`src/rtl/memory2_stage_if.sv`:
```
// Memory1 -> Memory2 -> Writeback signal bundle. The stage itself uses the
// slave modport; whatever drives Memory1 and Writeback uses the master modport.
interface memory2_stage_if #(
  parameter int XLEN = 32
);
  logic            flush;
  logic            in_valid;
  logic            in_ready;
  logic [XLEN-1:0] ex_result_pass;
  logic [4:0]      rd_index_pass;
  logic [2:0]      number_length_pass;
  logic [1:0]      memory_rw_pass;
  logic            writeback_valid_pass;
  logic            writeback_src_pass;
  logic            dcache_data_ok;
  logic [XLEN-1:0] dcache_rdata;
  logic            wb_valid;
  logic            wb_ready;
  logic            wb_en;
  logic [4:0]      wb_rd_index;
  logic [XLEN-1:0] wb_data;

  modport slave (
    input  flush, in_valid, ex_result_pass, rd_index_pass, number_length_pass,
           memory_rw_pass, writeback_valid_pass, writeback_src_pass,
           dcache_data_ok, dcache_rdata, wb_ready,
    output in_ready, wb_valid, wb_en, wb_rd_index, wb_data
  );

  modport master (
    output flush, in_valid, ex_result_pass, rd_index_pass, number_length_pass,
           memory_rw_pass, writeback_valid_pass, writeback_src_pass,
           dcache_data_ok, dcache_rdata, wb_ready,
    input  in_ready, wb_valid, wb_en, wb_rd_index, wb_data
  );
endinterface

```
`src/rtl/memory2_stage.sv`:
```
// Memory2 pipeline stage: waits for the data-cache response, formats load
// data and holds a registered result for Writeback under valid/ready.
//
// state | meaning
// IDLE  | stage empty, ready to accept
// WAIT  | load/store accepted, cache response outstanding
// DONE  | result held for Writeback
// DRAIN | flushed while a response is outstanding; swallow it
module memory2_stage #(
  parameter int XLEN = 32
) (
  input  logic             clk,
  input  logic             rst,
  memory2_stage_if.slave   bus_io
);

  typedef enum logic [1:0] {
    IDLE  = 2'd0,
    WAIT  = 2'd1,
    DONE  = 2'd2,
    DRAIN = 2'd3
  } state_t;

  state_t          state_q, state_d;
  logic [XLEN-1:0] ex_result_q, ex_result_d;
  logic [4:0]      rd_index_q, rd_index_d;
  logic [2:0]      len_q, len_d;
  logic [1:0]      rw_q, rw_d;
  logic            wbv_q, wbv_d;
  logic            src_q, src_d;
  logic [XLEN-1:0] wb_data_q, wb_data_d;

  logic            in_ready;
  logic            accept;
  logic            in_is_mem;
  logic            is_load;
  logic [7:0]      byte_sel;
  logic [15:0]     half_sel;
  logic            sext;
  logic [XLEN-1:0] load_fmt;

  assign in_ready  = ~bus_io.flush &
                     ((state_q == IDLE) | ((state_q == DONE) & bus_io.wb_ready));
  assign accept    = bus_io.in_valid & in_ready;
  assign in_is_mem = (bus_io.memory_rw_pass == 2'b01) | (bus_io.memory_rw_pass == 2'b10);
  assign is_load   = (rw_q == 2'b01);
  assign sext      = ~len_q[2];

  always_comb begin
    byte_sel = 8'h00;
    case (ex_result_q[1:0])
      2'd0: byte_sel = bus_io.dcache_rdata[7:0];
      2'd1: byte_sel = bus_io.dcache_rdata[15:8];
      2'd2: byte_sel = bus_io.dcache_rdata[23:16];
      2'd3: byte_sel = bus_io.dcache_rdata[31:24];
      default: byte_sel = 8'h00;
    endcase
    half_sel = ex_result_q[1] ? bus_io.dcache_rdata[31:16] : bus_io.dcache_rdata[15:0];
    case (len_q[1:0])
      2'b00:   load_fmt = {{24{sext & byte_sel[7]}}, byte_sel};
      2'b01:   load_fmt = {{16{sext & half_sel[15]}}, half_sel};
      default: load_fmt = bus_io.dcache_rdata;
    endcase
  end

  always_comb begin
    state_d     = state_q;
    ex_result_d = ex_result_q;
    rd_index_d  = rd_index_q;
    len_d       = len_q;
    rw_d        = rw_q;
    wbv_d       = wbv_q;
    src_d       = src_q;
    wb_data_d   = wb_data_q;

    if (bus_io.flush) begin
      case (state_q)
        WAIT:    state_d = bus_io.dcache_data_ok ? IDLE : DRAIN;
        DRAIN:   state_d = DRAIN;
        default: state_d = IDLE;
      endcase
    end else begin
      case (state_q)
        WAIT: begin
          if (bus_io.dcache_data_ok) begin
            state_d   = DONE;
            wb_data_d = (is_load & src_q) ? load_fmt : ex_result_q;
          end
        end
        DONE: begin
          if (bus_io.wb_ready & ~accept) state_d = IDLE;
        end
        DRAIN: begin
          if (bus_io.dcache_data_ok) state_d = IDLE;
        end
        default: ;
      endcase

      // accept overrides the DONE->IDLE path for zero-bubble back-to-back
      if (accept) begin
        state_d     = in_is_mem ? WAIT : DONE;
        ex_result_d = bus_io.ex_result_pass;
        rd_index_d  = bus_io.rd_index_pass;
        len_d       = bus_io.number_length_pass;
        rw_d        = bus_io.memory_rw_pass;
        wbv_d       = bus_io.writeback_valid_pass;
        src_d       = bus_io.writeback_src_pass;
        wb_data_d   = bus_io.ex_result_pass;
      end
    end
  end

  always_ff @(posedge clk or posedge rst) begin
    if (rst) begin
      state_q     <= IDLE;
      ex_result_q <= '0;
      rd_index_q  <= '0;
      len_q       <= '0;
      rw_q        <= '0;
      wbv_q       <= 1'b0;
      src_q       <= 1'b0;
      wb_data_q   <= '0;
    end else begin
      state_q     <= state_d;
      ex_result_q <= ex_result_d;
      rd_index_q  <= rd_index_d;
      len_q       <= len_d;
      rw_q        <= rw_d;
      wbv_q       <= wbv_d;
      src_q       <= src_d;
      wb_data_q   <= wb_data_d;
    end
  end

  assign bus_io.in_ready    = in_ready;
  assign bus_io.wb_valid    = (state_q == DONE);
  assign bus_io.wb_en       = (state_q == DONE) & wbv_q & (rd_index_q != 5'd0);
  assign bus_io.wb_rd_index = rd_index_q;
  assign bus_io.wb_data     = wb_data_q;

endmodule

```
`src/flat_wrapper.sv`:
```
// flat-port wrapper written by rule: the top's interface ports become plain ports
module memory2_stage_flat 
#(
  parameter int XLEN = 32
)
  (clk, rst, bus_io_flush, bus_io_in_valid, bus_io_ex_result_pass, bus_io_rd_index_pass, bus_io_number_length_pass, bus_io_memory_rw_pass, bus_io_writeback_valid_pass, bus_io_writeback_src_pass, bus_io_dcache_data_ok, bus_io_dcache_rdata, bus_io_wb_ready, bus_io_in_ready, bus_io_wb_valid, bus_io_wb_en, bus_io_wb_rd_index, bus_io_wb_data);
  memory2_stage_if #(.XLEN(XLEN)) bus_io_i ();
  input  logic clk;
  input  logic rst;
  input wire logic [$bits(bus_io_i.flush)-1:0] bus_io_flush;
  input wire logic [$bits(bus_io_i.in_valid)-1:0] bus_io_in_valid;
  input wire logic [$bits(bus_io_i.ex_result_pass)-1:0] bus_io_ex_result_pass;
  input wire logic [$bits(bus_io_i.rd_index_pass)-1:0] bus_io_rd_index_pass;
  input wire logic [$bits(bus_io_i.number_length_pass)-1:0] bus_io_number_length_pass;
  input wire logic [$bits(bus_io_i.memory_rw_pass)-1:0] bus_io_memory_rw_pass;
  input wire logic [$bits(bus_io_i.writeback_valid_pass)-1:0] bus_io_writeback_valid_pass;
  input wire logic [$bits(bus_io_i.writeback_src_pass)-1:0] bus_io_writeback_src_pass;
  input wire logic [$bits(bus_io_i.dcache_data_ok)-1:0] bus_io_dcache_data_ok;
  input wire logic [$bits(bus_io_i.dcache_rdata)-1:0] bus_io_dcache_rdata;
  input wire logic [$bits(bus_io_i.wb_ready)-1:0] bus_io_wb_ready;
  output wire logic [$bits(bus_io_i.in_ready)-1:0] bus_io_in_ready;
  output wire logic [$bits(bus_io_i.wb_valid)-1:0] bus_io_wb_valid;
  output wire logic [$bits(bus_io_i.wb_en)-1:0] bus_io_wb_en;
  output wire logic [$bits(bus_io_i.wb_rd_index)-1:0] bus_io_wb_rd_index;
  output wire logic [$bits(bus_io_i.wb_data)-1:0] bus_io_wb_data;
  assign bus_io_i.flush = bus_io_flush;
  assign bus_io_i.in_valid = bus_io_in_valid;
  assign bus_io_i.ex_result_pass = bus_io_ex_result_pass;
  assign bus_io_i.rd_index_pass = bus_io_rd_index_pass;
  assign bus_io_i.number_length_pass = bus_io_number_length_pass;
  assign bus_io_i.memory_rw_pass = bus_io_memory_rw_pass;
  assign bus_io_i.writeback_valid_pass = bus_io_writeback_valid_pass;
  assign bus_io_i.writeback_src_pass = bus_io_writeback_src_pass;
  assign bus_io_i.dcache_data_ok = bus_io_dcache_data_ok;
  assign bus_io_i.dcache_rdata = bus_io_dcache_rdata;
  assign bus_io_i.wb_ready = bus_io_wb_ready;
  assign bus_io_in_ready = bus_io_i.in_ready;
  assign bus_io_wb_valid = bus_io_i.wb_valid;
  assign bus_io_wb_en = bus_io_i.wb_en;
  assign bus_io_wb_rd_index = bus_io_i.wb_rd_index;
  assign bus_io_wb_data = bus_io_i.wb_data;
  memory2_stage #(.XLEN(XLEN)) u_core (.clk(clk), .rst(rst), .bus_io(bus_io_i));
endmodule
```
`config.mk`:
```
export PLATFORM = ihp-sg13g2
export DESIGN_NAME = memory2_stage_flat
export DESIGN_NICKNAME = d
export VERILOG_FILES = /design/src/rtl/memory2_stage_if.sv /design/src/rtl/memory2_stage.sv /design/src/flat_wrapper.sv
export SDC_FILE = /design/constraint.sdc
export NUM_CORES = 1
export LEC_CHECK = 0
export BUFFER_PORTS_ARGS = -buffer_cell sg13g2_buf_2
export CAP_MARGIN = 10
export CORE_UTILIZATION = 39
export CTS_CLUSTER_DIAMETER = 200
export DETAILED_ROUTE_END_ITERATION = 6
export SLEW_MARGIN = 20
export SYNTH_ARGS = -nofsm -noshare
export SYNTH_HDL_FRONTEND = slang
export SYNTH_SLANG_ARGS = --single-unit
```
`constraint.sdc`:
```
create_clock -name clk -period 4.4 [get_ports clk]
set_clock_uncertainty 0.05 [all_clocks]
set_input_delay 0.44 -clock clk [delete_from_list [all_inputs] [get_ports clk]]
set_output_delay 0.44 -clock clk [all_outputs]
set_load 0.1 [all_outputs]
```
==> summary.md, run 1 <==
| Metric | Value |
|---|---|
| Total Nets Final | `667` |
| P_leak | `roughly 660 nW` |
| Resize count post-CTS | `0` |
| Crit path arrival time | `1930 ps` |
| CP Class | `reg -> reg` |
| Status | `finished, violations left` |
| CTS max path bufs | `2` |
| Mapped Avg Cell Area | `~18 um^2` |
| Slew Limit Fails | `0` |
| Synth Instances | `roughly 430` |
| Drt drc | `0` |
| Initial Util | `0.404` |
| First-pass detailed-route iteration total | `4` |
| Core ar. | `19,100 um^2` |
| Switching power | `between 0.001 and 0.0015 W` |
| Synth unique cells | `29` |
| Max cap viols | `0` |
| FP Rows | `36` |
| Critical path capture point type | `register` |
| Post-synth top area share | `0.496` |
| Gr ovfl total | `0` |
| Setup Buffers After CTS | `0` |
| Gpl congestion | `just over 0.5` |
| Hold Path Class | `reg -> reg` |
| Placement Setup Slack | `about 2300 ps` |
| Syn Nets | `a little over 500` |
| Failing checks | `fanout limit` |
| WL per Instance | `~31 um` |
| Global-route usage over all layers | `0.0815` |
| VDD IR max | `roughly 0.0025 V` |
| Max-fanout violation count | `1` |
| Startpoint types | `register` |
| Comb power frac | `0.364` |
| Largest cells by area after synthesis | `dfrbpq_1, mux2_1, o21ai_1` |
| Sequential fraction of the synthesis area | `0.496` |
| Total wire length | `18.4 mm` |
| Top cells by count, synth | `dfrbpq_1, o21ai_1, mux2_1` |
| IO Pins | `roughly 120` |
| Clk pin slew, worst setup/hold paths | `about 30 ps` |
| Via/cell ratio | `between 6 and 7` |
| CTS tree | `done` |
| First-pass GRT wire length | `28.1 mm` |
| Synthesis Warnings | `1` |
| Worst-Skew Late Latency | `roughly 300 ps` |
| Die area | `just over 30,000 um^2` |
| Setup violations, final | `0` |
| Placed cell count | `566` |
| Fill cells | `~1,100` |
| Sequential share of power | `0.412` |
| H-tree levels | `4` |
| Hold Buf Count CTS | `0` |
| Initial antenna violation count | `0` |
| Fmax | `556 MHz` |
| Port Buf Inserts | `about 120` |
| Number of inserted diodes | `0` |
| Via Count | `about 3,700` |
| Root buffer cell | `buf_8` |
| Critical Path RT | `approximately 4500 ps` |
| Tcrit/Tclk final | `0.409` |
| DP HPWL | `14.9 mm` |
| Largest net degree at the start of global routing | `17` |
| Final Non-Filler Cells | `about 590` |
| Total CTS buffers | `17` |
| Largest area contributor in the netlist | `dfrbpq_1` |
| Tapcell Cnt | `0` |
| Post-route ant nets | `0` |
| Synthesized cell area | `about 7700 um^2` |
| Critical-path maximum fanout | `8` |
| Synth Flop Type | `dfrbpq_1` |
| DRT iter0 DRCs | `roughly 210` |
| Fin Setup TNS | `0 ps` |
| Clock power frac | `0.224` |
| Fraction of layout cells with a size suffix above 1 | `0.246` |
| Synth-to-Final Area Change | `24.1%` |
| Die X | `around 180 um` |
| Actual slew at the worst max-slew pin | `398 ps` |
| Fin. Hold Viols | `0` |
| Relative slew slack | `0.841` |
| Most common cell in the netlist | `dfrbpq_1` |
| RSZ-0062 raised after global routing | `false` |
| Pwr Density | `about 360 nW/um^2` |
| Fin worst setup slack | `approximately 2600 ps` |
| Minimum clock period | `approximately 1800 ps` |
| Die H | `~180 um` |
| Sw Ratio | `0.356` |
| Vias in the first global route | `slightly above 4,000` |
| Int Power | `between 0.002 and 0.0025 W` |
| Sink Count | `78` |
| FF+latch count, synth | `78` |
## per-stage QoR
stage / total power (W) / hold slack (ps) / util / cell area, um^2
floorplan: 0.00242 / 228 / - / 7710
global placement: 0.00267 / 236 / 0.462 / 8810
detailed placement: 0.00269 / 239 / 0.462 / 8810
global route: 0.00360 / 253 / 0.502 / 9570
finish: 0.00346 / 249 / 0.502 / 9570
CTS: 0.00348 / 251 / 0.502 / 9570
## layout make-up
type,instances,area [um^2],share of cell area
inverter,15,83.5,0.00872
timing repair buffer,177,1500,0.157
clock buffer,17,749,0.0783
multi-input combinational,296,3400,0.355
sequential,78,3820,0.399
clock inverter,2,10.9,0.00114
## cell families (layout without fill, tap and decap cells)
logic type / Yosys count / in the layout / share of synthesized area
compound gates: 159 / 159 / 0.217
flops: 78 / 78 / 0.496
xor+xnor: 1 / 1 / 0.00188
mux: 49 / 49 / 0.115
buf+inv: 53 / 211 / 0.0636
simple gates: 87 / 87 / 0.107
## layout by cell type (no fill, tap or decap), types with 9 or more instances in the layout
| cell | count |
|---|---|
| buf_16 | 16 |
| a21o_1 | 13 |
| nor2b_1 | 28 |
| o21ai_1 | 59 |
| mux2_1 | 49 |
| nor2_1 | 14 |
| nand3b_1 | 9 |
| a21oi_1 | 28 |
| buf_1 | 56 |
| a221oi_1 | 20 |
| dfrbpq_1 | 78 |
| a22oi_1 | 38 |
| inv_1 | 16 |
| buf_2 | 121 |
## per-layer routing
layer   share of wire  wire, um  GRT usage
Metal5              0         0          0
Metal4          0.013       245   0.000586
Metal3           0.46      8500      0.134
Metal2           0.52      9650      0.197
## registers in the layout, summed over array words and instances, names as in the netlist
register                   flops
u_core.bus_io.wb_rd_index      5
u_core.rw_q                    2
u_core.src_q                   1
u_core.len_q                   3
u_core.wbv_q                   1
u_core.bus_io.wb_data         32
u_core.state_q                 2
u_core.ex_result_q            32
## power groups by stage
stage | Combinational, W | Clock, W | Sequential, W
after floorplan | 0.000473 | 0 | 0.00195
after global placement | 0.00125 | 0 | 0.00143
after detailed placement | 0.00125 | 0 | 0.00144
after CTS | 0.00126 | 0.000785 | 0.00143
after global routing | 0.00134 | 0.000812 | 0.00145
final | 0.00126 | 0.000776 | 0.00143
## worst max-delay path, stage by stage (launching register included)
cell,delay [ps]
dfrbpq_1,220
nor2_2,110
and3_1,210
buf_1,210
buf_1,200
buf_1,180
buf_1,150
buf_1,170
mux2_1,190
## path summary, 6_finish.rpt
check	startpoint	to	slack [ps]	cells after the start
worst min-delay path	u_core.bus_io.wb_data[1]	u_core.bus_io.wb_data[1]	250	2
worst max register to register	u_core.state_q[0]	u_core.ex_result_q[30]	2600	8
worst min register to register	u_core.bus_io.wb_data[1]	u_core.bus_io.wb_data[1]	250	2
worst max-delay path	u_core.state_q[0]	u_core.ex_result_q[30]	2600	8
min in group asynchronous	rst	u_core.bus_io.wb_rd_index[4]	370	2
max in group asynchronous	rst	u_core.bus_io.wb_data[3]	3010	6
Note: power is estimated with default switching activity, not from simulation.
==> run 2, diff against run 1 <==
--- a/config.mk
+++ b/config.mk
@@ -5,6 +5,7 @@
 export SDC_FILE = /design/constraint.sdc
 export NUM_CORES = 1
 export LEC_CHECK = 0
+export ABC_AREA = 1
 export BUFFER_PORTS_ARGS = -buffer_cell sg13g2_buf_2
 export CAP_MARGIN = 10
 export CORE_UTILIZATION = 39
==> constraint.sdc (replaced) <==
create_clock -name clk -period 1.85 [get_ports clk]
set_clock_uncertainty 0.05 [all_clocks]
set_input_delay 0.185 -clock clk [delete_from_list [all_inputs] [get_ports clk]]
set_output_delay 0.185 -clock clk [all_outputs]
set_load 0.1 [all_outputs]
==> summary.md, run 2 <==
| Metric | Value |
|---|---|
| Critical Path RT | `1970 ps (-2560 ps)` |
| Root buffer cell | `buf_8` |
| Tapcell Cnt | `0 (unchanged)` |
| Mux contribution to synthesized area | `0.0132 (-0.102)` |
| Startpoint types | `register` |
| Vias in the first global route | `4,472 (+10%)` |
| Critical-path maximum fanout | `8 (unchanged)` |
| Synth unique cells | `30 (+3.4%)` |
| Minimum clock period | `1480 ps (-318 ps)` |
| Sink Count | `78 (unchanged)` |
| Fmax | `675 MHz (+21%)` |
| Fraction of layout cells with a size suffix above 1 | `0.251 (+0.00486)` |
| IO Pins | `122 (unchanged)` |
| Hold Path Class | `in -> reg` |
| VDD IR max | `0.0132 V (+430%)` |
| Number of inserted diodes | `0 (unchanged)` |
| Gr ovfl total | `0 (unchanged)` |
| Crit path arrival time | `1610 ps (-320 ps)` |
| Tcrit/Tclk final | `0.801 (+0.392)` |
| Simple-gate share of the synthesized area | `0.259 (+0.153)` |
| Global-route usage over all layers | `0.0803 (-0.00120)` |
| Comb power frac | `0.396 (+0.032)` |
| Sw Ratio | `0.382 (+0.0254)` |
| WL per Instance | `26.1 um (-17%)` |
| XOR/XNOR Fraction of Synth Area | `0 (-0.00188)` |
| Hold Buf Count CTS | `0 (unchanged)` |
| Post-route ant nets | `0 (unchanged)` |
| Sequential share of power | `0.400 (-0.012)` |
| Status | `finished, violations left` |
| Setup Buffers After CTS | `0 (unchanged)` |
| Gpl congestion | `0.534 (+3.2%)` |
| Die area | `32,500 um^2 (+5.5%)` |
| Die X | `180 um (+2.7%)` |
| Failing checks | `fanout limit` |
| Critical path capture point type | `register` |
| FF+latch count, synth | `78 (unchanged)` |
| Core ar. | `20,800 um^2 (+9.2%)` |
| First-pass detailed-route iteration total | `4 (unchanged)` |
| Total Nets Final | `819 (+23%)` |
| Actual slew at the worst max-slew pin | `235 ps (-163 ps)` |
| Most common cell after layout, fill and taps aside | `nand2_1` |
| Max cap viols | `0 (unchanged)` |
| Drt drc | `0 (unchanged)` |
| Total wire length | `19.2 mm (+4.5%)` |
| Pwr Density | `912 nW/um^2 (+150%)` |
| Synth Flop Type | `dfrbpq_1` |
| P_leak | `729 nW (+11%)` |
| Int Power | `0.00561 W (+150%)` |
| Setup violations, final | `0 (unchanged)` |
| First-pass GRT wire length | `29.8 mm (+6.2%)` |
| Relative slew slack | `0.906 (+0.0649)` |
| RSZ-0062 raised after global routing | `false` |
| Post-synth top area share | `0.464 (-0.0318)` |
| Design Power | `0.00908 W (+160%)` |
| Main combinational cell family by area after synthesis | `simple AND/OR/NAND/NOR gates` |
| Via Count | `4,194 (+12%)` |
| Fin Setup TNS | `0 ps (unchanged)` |
| Fin. Hold Viols | `0 (unchanged)` |
| DP HPWL | `15.8 mm (+5.6%)` |
| FP Rows | `38 (+5.6%)` |
| Synthesis Warnings | `1 (unchanged)` |
| H-tree levels | `4 (unchanged)` |
| Worst reg-to-reg setup slack | `370 ps (-2230 ps)` |
| Initial antenna violation count | `0 (unchanged)` |
| Max-fanout violation count | `1 (unchanged)` |
| Total CTS buffers | `17 (unchanged)` |
| Worst-Skew Late Latency | `290 ps (about the same)` |
| Via/cell ratio | `5.69 (-11%)` |
| Most frequent cells in the layout | `nand2_1, buf_2, dfrbpq_1, buf_1, inv_1` |
| Largest area contributor in the netlist | `dfrbpq_1` |
| Top cells by count, synth | `nand2_1, dfrbpq_1, inv_1` |
| Largest cells by area after synthesis | `dfrbpq_1, nand2_1, a21oi_1` |
| Clk pin slew, worst setup/hold paths | `30 ps (about the same)` |
| Post-synthesis compound-gate area fraction | `0.140 (-0.0764)` |
| Synth Instances | `565 (+32%)` |
| Die H | `180 um (+2.7%)` |
| Port Buf Inserts | `121 (unchanged)` |
| Syn Nets | `647 (+27%)` |
| Sequential fraction of the synthesis area | `0.464 (-0.0318)` |
| DRT iter0 DRCs | `157 (-24%)` |
| Resize count post-CTS | `0 (unchanged)` |
| Initial Util | `0.396 (-0.00860)` |
| Synthesized cell area | `8240 um^2 (+6.8%)` |
| Switching power | `0.00347 W (+180%)` |
| Mapped Avg Cell Area | `14.6 um^2 (-19%)` |
| Synth-to-Final Area Change | `20.9%` |
| CP Class | `reg -> reg` |
| Most common cell in the netlist | `nand2_1` |
| Clock power frac | `0.205 (-0.019)` |
| Slew Limit Fails | `0 (unchanged)` |
| CTS tree | `done` |
| Largest net degree at the start of global routing | `17 (unchanged)` |
| CTS max path bufs | `2 (unchanged)` |
## run 2: cells by family after synthesis
family | Yosys count
AND/OR/NAND/NOR | 262
AO/OA/AOI/OAI | 117
buffers and inverters | 102
flip-flops | 78
multiplexers | 6
## run 2: metrics by stage
step | cells | worst slack [ps] | utilization | hold slack, ps | instance area (um^2)
global placement | 718 | 395 | 0.442 | 232 | 9200
detailed placement | 718 | 338 | 0.442 | 236 | 9200
global route | 737 | 206 | 0.478 | 0.630 | 9960
finish | 737 | 368 | 0.478 | 22.1 | 9960
floorplan | 565 | 52.6 | - | 220 | 8240
CTS | 737 | 330 | 0.478 | 4.01 | 9960
## run 2: routing by layer
layer   vias up  wire, um  GRT usage  share of wire
Metal5        -         0          0              0
Metal4        0       502    0.00206          0.026
Metal3       65      8790      0.130           0.46
Metal2     1916      9940      0.196           0.52
Metal1     2213         -          -              -
## run 2: final timing paths
| kind | from | to | cells after the start |
|---|---|---|---|
| setup / recovery | u_core.state_q[0] | u_core.bus_io.wb_data[28] | 8 |
| hold / removal | bus_io_writeback_src_pass | u_core.src_q | 3 |
| setup reg to reg | u_core.state_q[0] | u_core.bus_io.wb_data[28] | 8 |
| hold reg to reg | u_core.ex_result_q[3] | u_core.ex_result_q[3] | 2 |
| max in group asynchronous | rst | u_core.bus_io.wb_data[11] | 4 |
| min in group asynchronous | rst | u_core.ex_result_q[1] | 3 |
## run 2: layout make-up
| type | instances | area [um^2] |
|---|---|---|
| Clock buffer | 17 | 749 |
| Clock inverter | 2 | 10.9 |
| Fill cell | 1302 | 10900 |
| Inverter | 67 | 383 |
| Multi-Input combinational cell | 385 | 3410 |
| Sequential cell | 78 | 3820 |
| Timing Repair Buffer | 188 | 1590 |
## run 2: power groups by stage
stage | Sequential (W) | Combinational (W) | Clock (W)
6_report | 0.00363 | 0.00359 | 0.00186
5_1_grt | 0.00369 | 0.00388 | 0.00195
4_1_cts | 0.00364 | 0.00362 | 0.00189
3_5_place_dp | 0.00365 | 0.00360 | 0
3_3_place_gp | 0.00363 | 0.00357 | 0
2_1_floorplan | 0.00488 | 0.00175 | 0
## run 2: worst max-delay path, cell delays in order (launching register included)
cell      delay (ps)
dfrbpq_1         220
nor2_2            80
nand3_1          180
buf_1            190
buf_2            130
inv_2             90
buf_1            200
a21oi_1          130
a21oi_2           80
==> run 3, diff against run 2 <==
==> constraint.sdc (replaced) <==
create_clock -name clk -period 1.3 [get_ports clk]
set_clock_uncertainty 0.05 [all_clocks]
set_input_delay 0.13 -clock clk [delete_from_list [all_inputs] [get_ports clk]]
set_output_delay 0.13 -clock clk [all_outputs]
set_load 0.1 [all_outputs]
==> summary.md, run 3 (synthesized netlist as in run 2, its figures left out) <==
| Metric | Value |
|---|---|
| Fin worst setup slack | `93.3 ps (-274 ps)` |
| DP Area | `9340 um^2 (+1.5%)` |
| FP Rows | `38 (unchanged)` |
| Hold slack | `46.7 ps (+24.5 ps)` |
| Fraction of layout cells with a size suffix above 1 | `0.274 (+0.0235)` |
| DR WL Metal3 | `8.98 mm (+2.2%)` |
| First-pass detailed-route iteration total | `4 (unchanged)` |
| Sequential share of power | `0.393 (-0.007)` |
| Max-fanout violation count | `1 (unchanged)` |
| CP cell instances | `inv_4 > nand2_2 > nor2_2 > nand2_2 > nand2_2 > nand2_2 > buf_1 > nand3_1 > nand2_2 > a21oi_2` |
| Critical path's slowest cell | `dfrbpq_1` |
| Worst-Skew Late Latency | `290 ps (about the same)` |
| Failing checks | `fanout limit` |
| Port Buf Inserts | `121 (unchanged)` |
| IO Pins | `122 (unchanged)` |
| Die X | `180 um (unchanged)` |
| Number of inserted diodes | `0 (unchanged)` |
| Sink Count | `78 (unchanged)` |
| VDD IR max | `0.0121 V (-8.5%)` |
| Max cap viols | `0 (unchanged)` |
| Via Count | `4,342 (+3.5%)` |
| Int Power | `0.00815 W (+45%)` |
| CP peak stage delay | `200 ps (-20 ps)` |
| Gpl congestion | `0.528 (-1.2%)` |
| Minimum clock period | `1210 ps (-276 ps)` |
| Vias in the first global route | `4,712 (+5.4%)` |
| H-tree levels | `4 (unchanged)` |
| Total wire length | `19.9 mm (+3.5%)` |
| CTS tree | `done` |
| WL per Instance | `25.7 um (-1.7%)` |
| Comb power frac | `0.405 (+0.009)` |
| RSZ-0062 raised after global routing | `true` |
| Post-route cell area | `10,700 um^2 (+7.2%)` |
| Slew Limit Fails | `0 (unchanged)` |
| Die H | `180 um (unchanged)` |
| Actual slew at the worst max-slew pin | `248 ps (+12.8 ps)` |
| Tcrit/Tclk final | `0.928 (+0.127)` |
| Most frequent cells in the layout | `buf_2, nand2_1, dfrbpq_1, inv_1, a21oi_1` |
| CP most frequent cell | `nand2_2` |
| Fmax | `829 MHz (+23%)` |
| Drt drc | `0 (unchanged)` |
| Clock power frac | `0.202 (-0.003)` |
| Metal4 wire length | `484 um (-3.6%)` |
| Crit path arrival time | `1340 ps (-270 ps)` |
| Fin. Hold Viols | `0 (unchanged)` |
| Hold Path Class | `in -> reg` |
| Design Power | `0.0131 W (+45%)` |
| P_leak | `705 nW (-3.4%)` |
| Startpoint types | `register` |
| Core ar. | `20,800 um^2 (unchanged)` |
| Root buffer cell | `buf_8` |
| Initial Util | `0.396 (unchanged)` |
| Most common cell after layout, fill and taps aside | `buf_2` |
| CP Class | `reg -> reg` |
| Total Nets Final | `858 (+4.8%)` |
| Post-route ant nets | `0 (unchanged)` |
| First-pass GRT wire length | `31.6 mm (+6.0%)` |
| Switching power | `0.00498 W (+44%)` |
| Highest Signal Layer | `Metal4` |
| Placement Setup Slack | `49.3 ps (-289 ps)` |
| Metal2 Routed Length | `10.4 mm (+5.1%)` |
| Critical-path maximum fanout | `8 (unchanged)` |
| Die area | `32,500 um^2 (unchanged)` |
| Global-route usage over all layers | `0.0847 (+0.00439)` |
| DP HPWL | `16.1 mm (+2.1%)` |
| Critical Path RT | `1430 ps (-540 ps)` |
| Gr ovfl total | `0 (unchanged)` |
| Tapcell Cnt | `0 (unchanged)` |
| Critical path capture point type | `register` |
| Initial antenna violation count | `0 (unchanged)` |
| DRT iter0 DRCs | `244 (+55%)` |
| Sw Ratio | `0.379 (-0.00279)` |
| CTS max path bufs | `2 (unchanged)` |
| Total CTS buffers | `17 (unchanged)` |
| Largest net degree at the start of global routing | `17 (unchanged)` |
| Synth-to-Final Area Change | `29.6%` |
| Status | `finished, violations left` |
| Setup violations, final | `0 (unchanged)` |
| Via/cell ratio | `5.60 (-1.7%)` |
| Clk pin slew, worst setup/hold paths | `30 ps (about the same)` |
| Relative slew slack | `0.901 (-0.00511)` |
| Pwr Density | `1230 nW/um^2 (+35%)` |
==> run 3: changes by cell type in the layout (fill, tap and decap cells not counted), sizes merged <==
cell,previous run,this run
dlygate4sd3,0,33
buf,205,211
==> run 3: timing repair <==
| item | in CTS | in global routing |
|---|---|---|
| endpoints found under the hold margin | 39 | 0 |
| gates resized for setup | 0 | 5 |
| setup buffers | 0 | 2 |
| hold buffers | 33 | 0 |
| setup endpoints to repair | 0 | 9 |
==> run 3: layout make-up <==
| type | instances | area [um^2] |
|---|---|---|
| clock inverters | 2 | 10.9 |
| repair buffers | 227 | 2290 |
| fillers | 1248 | 10100 |
| flip-flops and latches | 78 | 3820 |
| inverters | 67 | 385 |
| multi-input cells | 385 | 3410 |
| clock buffers | 17 | 749 |
==> run 3: worst paths after layout <==
kind	slack, ps	startpoint	depth (start not counted)	to
worst max-delay path	90	u_core.len_q[0]	10	u_core.bus_io.wb_data[30]
worst min-delay path	50	bus_io_ex_result_pass[15]	4	u_core.ex_result_q[15]
worst max register to register	90	u_core.len_q[0]	10	u_core.bus_io.wb_data[30]
worst min register to register	240	u_core.ex_result_q[20]	2	u_core.ex_result_q[20]
max in group asynchronous	700	rst	4	u_core.ex_result_q[5]
min in group asynchronous	70	rst	2	u_core.rw_q[1]
==> run 3: worst max-delay path: cells and delay by family, from the launching register on <==
kind	cells	cell delay [ps]
and+or+nand+nor	7	610
buffers and inverters	2	200
AOI/OAI and AO/OA	1	50
DFF	1	200
==> run 3: power groups by stage <==
stage / Combinational (W) / Clock, W / Sequential, W
2_1_floorplan: 0.00248 / 0 / 0.00694
3_3_place_gp: 0.00517 / 0 / 0.00515
3_5_place_dp: 0.00524 / 0 / 0.00519
4_1_cts: 0.00532 / 0.00268 / 0.00517
5_1_grt: 0.00573 / 0.00280 / 0.00524
6_report: 0.00532 / 0.00265 / 0.00516
==> run 3: per-layer routing <==
metal,vias to the layer above,global-route usage
Metal1,2296,-
Metal2,1968,0.212
Metal3,78,0.134
Metal4,0,0.00137
Metal5,-,0
==> run 3: through the flow <==
stage               utilization  std cells  setup TNS, ps
floorplan                     -        565           -309
global placement          0.449        722              0
detailed placement        0.449        722              0
CTS                       0.511        774              0
global route              0.513        776          -1.17
finish                    0.513        776              0
